File: src/rtl/axi_lite_pkg.sv
// Shared definitions for the AXI4-Lite slave front end: response codes and
// the state encodings of the independent write and read FSMs.
package axi_lite_pkg;

    localparam logic [1:0] RESP_OKAY   = 2'b00;
    localparam logic [1:0] RESP_SLVERR = 2'b10;

    typedef enum logic [1:0] {
        W_IDLE = 2'd0,
        W_REQ  = 2'd1,
        W_RESP = 2'd2
    } wr_state_t;

    typedef enum logic [1:0] {
        R_IDLE = 2'd0,
        R_REQ  = 2'd1,
        R_RESP = 2'd2
    } rd_state_t;

endpackage

File: src/rtl/req_timeout.sv
// Request watchdog: counts cycles while a downstream request is held and
// flags expiry on the TIMEOUT_CYCLES-th cycle. TIMEOUT_CYCLES = 0 disables it.
module req_timeout #(
    parameter int unsigned TIMEOUT_CYCLES = 256
) (
    input  logic clk,
    input  logic rst,
    input  logic start,
    input  logic active,
    input  logic done,
    output logic expired
);

    localparam int unsigned CNT_W    = (TIMEOUT_CYCLES > 1) ? $clog2(TIMEOUT_CYCLES) : 1;
    localparam int unsigned LAST_INT = (TIMEOUT_CYCLES > 0) ? TIMEOUT_CYCLES - 1 : 0;
    localparam logic [CNT_W-1:0] LAST = LAST_INT[CNT_W-1:0];
    localparam bit ENABLED = (TIMEOUT_CYCLES != 0);

    logic [CNT_W-1:0] cnt;

    // Counter restarts on each new request and saturates at the final cycle
    // so it can never wrap if the owner lingers for a cycle.
    always_ff @(posedge clk or posedge rst) begin
        if (rst) begin
            cnt <= '0;
        end else if (start || done) begin
            cnt <= '0;
        end else if (active && (cnt != LAST)) begin
            cnt <= cnt + 1'b1;
        end
    end

    // Expiry is raised during the last permitted request cycle; the owning
    // FSM gives a simultaneous done priority over it.
    always_comb begin
        expired = ENABLED && active && (cnt == LAST);
    end

endmodule

File: src/rtl/axi_lite_slave_if.sv
// AXI4-Lite slave front end: turns the five AXI channels into a flat
// level-held request/done interface for the address decode stage.
//
// Handshake rule on every AXI channel: a transfer happens on a rising clk edge
// where valid and ready are both 1; ready never depends on valid in this
// block, and bvalid/rvalid with their payloads stay stable until accepted.
// On the decode side, we/re are held high until the matching done is sampled
// (or the watchdog expires); done outside a request is ignored.
module axi_lite_slave_if
    import axi_lite_pkg::*;
#(
    parameter int unsigned ADDR_W         = 32,
    parameter int unsigned DATA_W         = 32,
    parameter int unsigned TIMEOUT_CYCLES = 256
) (
    input  logic                clk,
    input  logic                rst,
    input  logic [ADDR_W-1:0]   s_axi_awaddr,
    input  logic                s_axi_awvalid,
    output logic                s_axi_awready,
    input  logic [DATA_W-1:0]   s_axi_wdata,
    input  logic [DATA_W/8-1:0] s_axi_wstrb,
    input  logic                s_axi_wvalid,
    output logic                s_axi_wready,
    output logic [1:0]          s_axi_bresp,
    output logic                s_axi_bvalid,
    input  logic                s_axi_bready,
    input  logic [ADDR_W-1:0]   s_axi_araddr,
    input  logic                s_axi_arvalid,
    output logic                s_axi_arready,
    output logic [DATA_W-1:0]   s_axi_rdata,
    output logic [1:0]          s_axi_rresp,
    output logic                s_axi_rvalid,
    input  logic                s_axi_rready,
    output logic [ADDR_W-1:0]   waddr,
    output logic [DATA_W-1:0]   wdata,
    output logic                we,
    input  logic                wdone,
    output logic [ADDR_W-1:0]   raddr,
    output logic                re,
    input  logic                rdone,
    input  logic [DATA_W-1:0]   rdata
);

    // ---------------------------------------------------------------- write
    wr_state_t   wr_state;
    wr_state_t   wr_next;
    logic        aw_captured;
    logic        w_captured;
    logic        w_strb_ok;
    logic        aw_hs;
    logic        w_hs;
    logic        b_hs;
    logic        aw_have;
    logic        w_have;
    logic        strb_ok;
    logic        wr_start;
    logic        wr_expired;
    logic        wr_resp_load;
    logic [1:0]  wr_resp_val;

    // Ready lines are forced low while rst is high so every output reads 0.
    assign s_axi_awready = !rst && (wr_state == W_IDLE) && !aw_captured;
    assign s_axi_wready  = !rst && (wr_state == W_IDLE) && !w_captured;
    assign aw_hs         = s_axi_awvalid && s_axi_awready;
    assign w_hs          = s_axi_wvalid && s_axi_wready;
    assign b_hs          = s_axi_bvalid && s_axi_bready;
    assign aw_have       = aw_captured || aw_hs;
    assign w_have        = w_captured || w_hs;
    assign strb_ok       = w_captured ? w_strb_ok : (&s_axi_wstrb);
    assign we            = (wr_state == W_REQ);
    assign s_axi_bvalid  = (wr_state == W_RESP);

    // Write state register.
    always_ff @(posedge clk or posedge rst) begin
        if (rst) begin
            wr_state <= W_IDLE;
        end else begin
            wr_state <= wr_next;
        end
    end

    // Write next-state: partial strobes are refused without touching decode.
    always_comb begin
        wr_next      = wr_state;
        wr_start     = 1'b0;
        wr_resp_load = 1'b0;
        wr_resp_val  = RESP_OKAY;
        case (wr_state)
            W_IDLE: begin
                if (aw_have && w_have) begin
                    if (strb_ok) begin
                        wr_next  = W_REQ;
                        wr_start = 1'b1;
                    end else begin
                        wr_next      = W_RESP;
                        wr_resp_load = 1'b1;
                        wr_resp_val  = RESP_SLVERR;
                    end
                end
            end
            W_REQ: begin
                if (wdone) begin
                    wr_next      = W_RESP;
                    wr_resp_load = 1'b1;
                    wr_resp_val  = RESP_OKAY;
                end else if (wr_expired) begin
                    wr_next      = W_RESP;
                    wr_resp_load = 1'b1;
                    wr_resp_val  = RESP_SLVERR;
                end
            end
            W_RESP: begin
                if (s_axi_bready) begin
                    wr_next = W_IDLE;
                end
            end
            default: begin
                wr_next = W_IDLE;
            end
        endcase
    end

    // AW/W capture: each channel latches on its own handshake, flags clear
    // once the B response is accepted.
    always_ff @(posedge clk or posedge rst) begin
        if (rst) begin
            aw_captured <= 1'b0;
            w_captured  <= 1'b0;
            w_strb_ok   <= 1'b0;
            waddr       <= '0;
            wdata       <= '0;
        end else begin
            if (aw_hs) begin
                aw_captured <= 1'b1;
                waddr       <= s_axi_awaddr;
            end else if (b_hs) begin
                aw_captured <= 1'b0;
            end
            if (w_hs) begin
                w_captured <= 1'b1;
                w_strb_ok  <= &s_axi_wstrb;
                wdata      <= s_axi_wdata;
            end else if (b_hs) begin
                w_captured <= 1'b0;
            end
        end
    end

    // Write response code, held stable through W_RESP.
    always_ff @(posedge clk or posedge rst) begin
        if (rst) begin
            s_axi_bresp <= RESP_OKAY;
        end else if (wr_resp_load) begin
            s_axi_bresp <= wr_resp_val;
        end
    end

    req_timeout #(
        .TIMEOUT_CYCLES(TIMEOUT_CYCLES)
    ) u_wr_timeout (
        .clk    (clk),
        .rst    (rst),
        .start  (wr_start),
        .active (we),
        .done   (wdone),
        .expired(wr_expired)
    );

    // ----------------------------------------------------------------- read
    rd_state_t   rd_state;
    rd_state_t   rd_next;
    logic        ar_hs;
    logic        rd_start;
    logic        rd_expired;
    logic        rd_resp_load;
    logic [1:0]  rd_resp_val;
    logic [DATA_W-1:0] rd_data_val;

    assign s_axi_arready = !rst && (rd_state == R_IDLE);
    assign ar_hs         = s_axi_arvalid && s_axi_arready;
    assign re            = (rd_state == R_REQ);
    assign s_axi_rvalid  = (rd_state == R_RESP);

    // Read state register.
    always_ff @(posedge clk or posedge rst) begin
        if (rst) begin
            rd_state <= R_IDLE;
        end else begin
            rd_state <= rd_next;
        end
    end

    // Read next-state: a timed-out read returns zero data with SLVERR.
    always_comb begin
        rd_next      = rd_state;
        rd_start     = 1'b0;
        rd_resp_load = 1'b0;
        rd_resp_val  = RESP_OKAY;
        rd_data_val  = '0;
        case (rd_state)
            R_IDLE: begin
                if (ar_hs) begin
                    rd_next  = R_REQ;
                    rd_start = 1'b1;
                end
            end
            R_REQ: begin
                if (rdone) begin
                    rd_next      = R_RESP;
                    rd_resp_load = 1'b1;
                    rd_resp_val  = RESP_OKAY;
                    rd_data_val  = rdata;
                end else if (rd_expired) begin
                    rd_next      = R_RESP;
                    rd_resp_load = 1'b1;
                    rd_resp_val  = RESP_SLVERR;
                end
            end
            R_RESP: begin
                if (s_axi_rready) begin
                    rd_next = R_IDLE;
                end
            end
            default: begin
                rd_next = R_IDLE;
            end
        endcase
    end

    // Read address capture and R payload registers.
    always_ff @(posedge clk or posedge rst) begin
        if (rst) begin
            raddr       <= '0;
            s_axi_rdata <= '0;
            s_axi_rresp <= RESP_OKAY;
        end else begin
            if (ar_hs) begin
                raddr <= s_axi_araddr;
            end
            if (rd_resp_load) begin
                s_axi_rdata <= rd_data_val;
                s_axi_rresp <= rd_resp_val;
            end
        end
    end

    req_timeout #(
        .TIMEOUT_CYCLES(TIMEOUT_CYCLES)
    ) u_rd_timeout (
        .clk    (clk),
        .rst    (rst),
        .start  (rd_start),
        .active (re),
        .done   (rdone),
        .expired(rd_expired)
    );

endmodule

File: config.mk
export PLATFORM = ihp-sg13g2
export DESIGN_NAME = axi_lite_slave_if
export DESIGN_NICKNAME = d
export VERILOG_FILES = /design/src/rtl/axi_lite_pkg.sv /design/src/rtl/req_timeout.sv /design/src/rtl/axi_lite_slave_if.sv
export SDC_FILE = /design/constraint.sdc
export NUM_CORES = 1
export LEC_CHECK = 0
export BUFFER_PORTS_ARGS = -buffer_cell sg13g2_buf_2
export CORE_ASPECT_RATIO = 1.1
export CORE_MARGIN = 24
export CORE_UTILIZATION = 44
export CTS_CLUSTER_DIAMETER = 80
export DETAILED_ROUTE_END_ITERATION = 10
export PLACE_DENSITY = 0.74
export RECOVER_POWER = 50
export SLEW_MARGIN = 20
export SYNTH_ARGS = -nofsm -noshare
export SYNTH_HDL_FRONTEND = slang
export SYNTH_SLANG_ARGS = --single-unit
File: constraint.sdc
create_clock -name clk -period 3.13 [get_ports clk]
set_clock_uncertainty 0.05 [all_clocks]
set_input_delay 0.313 -clock clk [delete_from_list [all_inputs] [get_ports clk]]
set_output_delay 0.313 -clock clk [all_outputs]
set_load 0.01 [all_outputs]
==> impl_metrics.py, run 1 <==
metrics = {
    "synthesis": {
        "ys_ff_latch": 153,
        "synth_largest_area_cell": "dfrbpq_1",
        "synth_most_common_cell": "dfrbpq_1",
        "synth_commonest_cells": "dfrbpq_1 (153), mux2_1 (98), and2_1 (36)",
        "syn_inst": 463,
        "synth_ff_type": "dfrbpq_1",
        "synth_xor_area_frac": 0.003827,
        "synth_top_cell_area_share": 0.6586,
        "ys_top_cells_by_area": "dfrbpq_1 (66%), mux2_1 (16%), a21o_1 (3.9%)",
        "syn_area_um2": 11380,
        "avgSynthCellArea_um2": 24.58,
        "synth-compound-area-share": 0.06011,
        "ys.warnings.count": 1,
        "synth_comb_area_leader": "multiplexers",
        "synth.distinct_cells": 30,
        "ys_seq_area_frac": 0.6586,
        "synthMuxAreaShare": 0.1563,
        "synth-simple-area-share": 0.08897,
    },
    "global_routing": {
        "grt_max_degree": 17,
        "grt_pass1_vias": 5210,
        "grt_overflow": 0,
        "antenna_found_initial": 0,
        "grt_pass1_wl_um": 39600,
        "grtUsageTotal": 0.08122,
    },
    "pwr": {
        "ir_worst_vdd_v": 0.005170,
        "power.density_nw_per_um2": 496.3,
        "leakage_nw": 719.7,
    },
    "clock_tree": {
        "cts-root-buf": "buf_8",
        "path_clk_slew_ps": 20,
        "htreeDepth": 5,
        "clock_sinks": 153,
        "cts_tree": "built",
        "cts_resized": 0,
        "cts_max_path_buffers": 3,
        "numCtsBuffers": 49,
        "hold_buffers": 0,
        "insertion_delay_ps": 360,
        "cts_setup_buffers": 0,
    },
    "cells_and_area": {
        "antenna_cells": 0,
        "area_growth_pct": 34.57,
        "final.fill_count": 1246,
        "fin_area_um2": 15310,
        "drive_gt1_frac": 0.2643,
        "final_nets": 957,
    },
    "floorplanning": {
        "boundaryPins": 280,
        "die_w_um": 201.3,
        "nWellTaps": 0,
        "num_rows": 43,
        "die_h_um": 216.7,
        "start_util": 0.4572,
        "coreArea_um2": 24890,
        "dieArea_um2": 43620,
    },
    "sta": {
        "fin_crit_sh": 0.5041,
        "drv_fanout": 1,
        "finalMaxSlewViolations": 0,
        "worstMarginPinSlew_ps": 334.5,
        "relSlewSlack": 0.8666,
        "hold_viol": 0,
        "min_period_ps": 1578,
        "rsz0062_at_grt": "no",
        "setup_viol": 0,
        "max_freq_mhz": 633.8,
        "setup_tns_ps": 0,
    },
    "placement": {
        "placed_cell_area_um2": 13980,
        "dp_hpwl_um": 22480,
        "place_congestion": 0.6079,
        "placement.io_buffers": 277,
    },
    "route": {
        "dr.pass1.iters": 4,
        "vias_per_cell": 5.621,
        "drc": 0,
        "drtIter0Drc": 116,
        "dr_total_vias": 4615,
        "wirelength_um": 27230,
        "drtAntennaViolNets": 0,
        "wl_per_cell_um": 33.16,
    },
    "status": {
        "violations": "fanout limit",
        "status": "complete, but fails checks",
    },
    "job": {
        "drv_cap": 0,
    },
    "setup_path": {
        "crit_path_end_kind": "flop",
        "crit_required_ps": 3330,
        "reg2reg_slack_ps": 1550,
        "cp_data_arrival_time_ps": 1770,
        "crit_fanout": 8,
        "start_kind": "flop",
        "path_class": "flop to flop",
    },
    "worst_hold_path": {
        "hp-class": "input pin to flop",
    },
}
==> where the power goes <==
| part | switching [mW] | total [mW] | internal [mW] |
|---|---|---|---|
| registers | 0.268 | 3.99 | 3.73 |
| logic | 0.697 | 1.44 | 0.740 |
| clock network | 0.650 | 2.17 | 1.52 |
==> metal layers <==
metal,global-route usage,wire length [um]
Metal2,0.1855,13470
Metal3,0.1427,13480
Metal4,0,254
Metal5,0,19
==> logic make-up (layout without fill, tap and decap cells) <==
group,count (synthesis),after routing
flops,153,153
other cells,1,2
compound gates,60,60
xor+xnor,3,3
buf+inv,38,395
mux,98,98
simple gates,110,110
==> worst max-delay path, stage by stage (launching register included) <==
cell and delay [ps]:
dfrbpq_1 210, nand4_1 270, o21ai_1 200, nand2_2 120
buf_1 150, buf_1 150, buf_1 160, a21o_1 140
==> sequential cells by signal, summed over array words and instances (netlist names), 2 cells and up <==
register	cells
s_axi_rdata	32
wr_state	2
wdata	32
u_wr_timeout.cnt	8
rd_state	2
raddr	32
waddr	32
u_rd_timeout.cnt	8
==> cell type report <==
type | instances | area [um2] | share of cell area
clock buffers | 49 | 1504 | 0.09822
clock inverters | 7 | 38.10 | 0.002488
inverters | 12 | 65.32 | 0.004265
multi-input cells | 271 | 3514 | 0.2295
flip-flops and latches | 153 | 7495 | 0.4895
tie cells | 2 | 14.52 | 0.0009479
repair buffers | 327 | 2682 | 0.1751
==> layout by cell type, fill, tap and decap left out, types with 2 or more instances in the layout <==
master    netlist  routed
buf_2           7     166
buf_1          10     160
dfrbpq_1      153     153
mux2_1         98      98
and2_1         36      36
a21o_1         35      35
buf_8           3      33
inv_1          12      19
nor2_1         18      18
buf_16          0      16
a21oi_1        12      12
nor3_1         11      11
nand2_1        10      11
o21ai_1        10      10
nand2b_1        6       6
and4_1          6       6
nand3_1         5       5
nand4_1         5       5
nor2b_1         4       4
and3_1          3       3
a221oi_1        2       2
xnor2_1         2       2
tielo           1       2
==> per-stage QoR <==
stage               power (mW)  hold slack (ps)  utilization  instances  worst slack (ps)
global placement         5.564            231.9       0.5616        765              1436
global route             7.894            24.18       0.6153        821              1436
floorplan                4.714            212.7            -        464              1123
CTS                      7.797            22.33       0.6236        821              1565
finish                   7.601            45.28       0.6153        821              1552
detailed placement       5.604            233.9       0.5616        765              1391
==> final timing paths <==
kind | start | to | cells after the start
setup / recovery | u_rd_timeout.cnt[7] | s_axi_rdata[23] | 7
setup reg to reg | u_rd_timeout.cnt[7] | s_axi_rdata[23] | 7
max in group asynchronous | rst | wdata[16] | 6
hold / removal | s_axi_bready | aw_captured | 2
hold reg to reg | w_strb_ok | w_strb_ok | 2
min in group asynchronous | rst | raddr[1] | 2
No activity file was read; power rests on OpenSTA's default activity.
==> run 2, diff against run 1 <==
--- a/config.mk
+++ b/config.mk
@@ -5,13 +5,14 @@
 export SDC_FILE = /design/constraint.sdc
 export NUM_CORES = 1
 export LEC_CHECK = 0
+export ABC_AREA = 1
 export BUFFER_PORTS_ARGS = -buffer_cell sg13g2_buf_2
 export CORE_ASPECT_RATIO = 1.1
 export CORE_MARGIN = 24
-export CORE_UTILIZATION = 44
+export CORE_UTILIZATION = 45
 export CTS_CLUSTER_DIAMETER = 80
 export DETAILED_ROUTE_END_ITERATION = 10
-export PLACE_DENSITY = 0.74
+export PLACE_DENSITY = 0.75
 export RECOVER_POWER = 50
 export SLEW_MARGIN = 20
 export SYNTH_ARGS = -nofsm -noshare
==> constraint.sdc (replaced) <==
create_clock -name clk -period 1.4 [get_ports clk]
set_clock_uncertainty 0.05 [all_clocks]
set_input_delay 0.14 -clock clk [delete_from_list [all_inputs] [get_ports clk]]
set_output_delay 0.14 -clock clk [all_outputs]
set_load 0.01 [all_outputs]
==> impl_metrics.py, run 2 <==
metrics = {
    "route": {
        "drtIter0Drc": 233,
        "wirelength_um": 33690,
        "vias_per_cell": 5.604,
        "drtAntennaViolNets": 0,
        "dr.pass1.iters": 4,
        "drc": 0,
        "dr_total_vias": 5873,
        "wl_per_cell_um": 32.15,
    },
    "synthesis": {
        "synth_commonest_cells": "dfrbpq_1 (153), mux2_1 (97), nand2_1 (69)",
        "ys.warnings.count": 1,
        "synth_ff_type": "dfrbpq_1",
        "synth_largest_area_cell": "dfrbpq_1",
        "synth.distinct_cells": 23,
        "avgSynthCellArea_um2": 22.70,
        "ys_seq_area_frac": 0.6373,
        "synth_most_common_cell": "dfrbpq_1",
        "syn_inst": 518,
        "synth_top_cell_area_share": 0.6373,
        "ys_ff_latch": 153,
        "syn_area_um2": 11760,
        "ys_top_cells_by_area": "dfrbpq_1 (64%), mux2_1 (15%), nand3_1 (4.6%)",
    },
    "global_routing": {
        "antenna_found_initial": 0,
        "grt_max_degree": 17,
        "grt_overflow": 0,
        "grtUsageTotal": 0.1003,
        "grt_pass1_vias": 6224,
        "grt_pass1_wl_um": 49680,
    },
    "cells_and_area": {
        "drive_gt1_frac": 0.3015,
        "antenna_cells": 0,
        "fin_area_um2": 18240,
        "final_cell_mix": "buf_2 (222), dfrbpq_1 (151), buf_1 (139)",
        "final_common_cell": "buf_2",
        "area_growth_pct": 55.09,
        "final_nets": 1184,
    },
    "sta": {
        "finalMaxSlewViolations": 0,
        "max_freq_mhz": 750.3,
        "drv_fanout": 1,
        "fin_crit_sh": 0.9520,
        "worstMarginPinSlew_ps": 246.8,
        "fin_ws_ps": 67.21,
        "relSlewSlack": 0.9016,
        "setup_viol": 0,
        "min_period_ps": 1333,
        "hold_viol": 0,
    },
    "setup_path": {
        "cp_top_family": "simple AND/OR/NAND/NOR gates",
        "slowest_stage": "dfrbpq_1",
        "path_common_cell": "nand2_1",
        "critPathMaxStageDelay_ps": 180,
        "crit_required_ps": 1590,
        "crit_fanout": 8,
        "path_class": "flop to flop",
        "crit_path_end_kind": "flop",
        "start_kind": "flop",
        "path_cells": "inv_1, nand2_1, nor3_1, nand2_1, buf_4, buf_2, mux2_1",
        "cp_data_arrival_time_ps": 1520,
        "crit_buf_inv": 3,
    },
    "clock_tree": {
        "htreeDepth": 5,
        "cts_tree": "built",
        "clock_sinks": 153,
        "insertion_delay_ps": 360,
        "cts_max_path_buffers": 3,
        "numCtsBuffers": 49,
        "cts-root-buf": "buf_8",
        "path_clk_slew_ps": 30,
    },
    "pwr": {
        "leakage_nw": 654.8,
        "power.density_nw_per_um2": 988.0,
        "ir_worst_vdd_v": 0.01827,
    },
    "floorplanning": {
        "dieArea_um2": 43980,
        "start_util": 0.4589,
        "num_rows": 44,
        "nWellTaps": 0,
        "die_h_um": 217.6,
        "die_w_um": 202.1,
        "boundaryPins": 280,
        "coreArea_um2": 25630,
    },
    "job": {
        "drv_cap": 0,
    },
    "worst_hold_path": {
        "hp-class": "input pin to flop",
    },
    "placement": {
        "dp_hpwl_um": 23130,
        "place_ws_ps": 33.01,
        "placed_cell_area_um2": 14580,
        "placement.io_buffers": 277,
        "place_congestion": 0.5990,
    },
    "status": {
        "status": "complete, but fails checks",
        "violations": "fanout limit",
    },
}
run 2: worst min-delay path, delay by kind of cell:
family	cells	cell delay [ps]
buffers and inverters	1	60
AND/OR/NAND/NOR	2	90
multiplexers	1	120
run 2: cell families after synthesis:
group,after synthesis,share of synthesized area
compound gates,8,0.006171
xor+xnor,9,0.01111
buf+inv,43,0.04042
flops,153,0.6373
mux,97,0.1496
other cells,1,0.0006171
simple gates,207,0.1547
run 2: metal layers:
| layer | vias up | track usage | wire (um) | share of wire |
|---|---|---|---|---|
| Metal3 | 130 | 0.1532 | 14450 | 0.43 |
| Metal4 | 0 | 0 | 760 | 0.023 |
| Metal2 | 2795 | 0.2599 | 18480 | 0.55 |
| Metal1 | 2948 | - | - | - |
| Metal5 | - | 0 | 0 | 0 |
run 2: per-stage QoR:
stage / hold slack, ps / util / power [mW] / TNS (ps) / cells
after floorplan: 171.4 / - / 10.77 / 0 / 519
after global placement: 235.0 / 0.5685 / 12.74 / 0 / 846
after detailed placement: 235.6 / 0.5688 / 12.89 / 0 / 847
after CTS: 15.75 / 0.7150 / 18.03 / 0 / 1038
after global routing: 25.46 / 0.7118 / 18.70 / -132.7 / 1048
final: 29.27 / 0.7118 / 18.02 / 0 / 1048
run 2: timing repair:
action,CTS,global route
endpoints found under the hold margin,136,0
resized for setup,0,10
hold buffers,135,0
setup buffers,0,10
endpoints found under the setup margin,0,67
run 2: layout make-up:
type | count | area (um2)
flip-flops and latches | 153 | 7499
fillers | 1048 | 7386
repair buffers | 501 | 5309
multi-input cells | 321 | 3794
clock buffers | 49 | 1504
inverters | 15 | 81.65
clock inverters | 7 | 38.10
tie cells | 2 | 14.52
run 2: final timing paths:
check	slack, ps	from	cells after the start	to
max	70	wr_state[1]	7	wdata[16]
min	30	s_axi_wstrb[3]	4	w_strb_ok
max reg2reg	70	wr_state[1]	7	wdata[16]
min reg2reg	240	s_axi_rdata[30]	2	s_axi_rdata[30]
max in group asynchronous	250	rst	6	waddr[10]
min in group asynchronous	280	rst	2	s_axi_bresp[1]
run 2: power by group:
part	switching [mW]	internal, mW
registers	0.683	8.37
logic	1.98	2.06
clock network	1.53	3.40
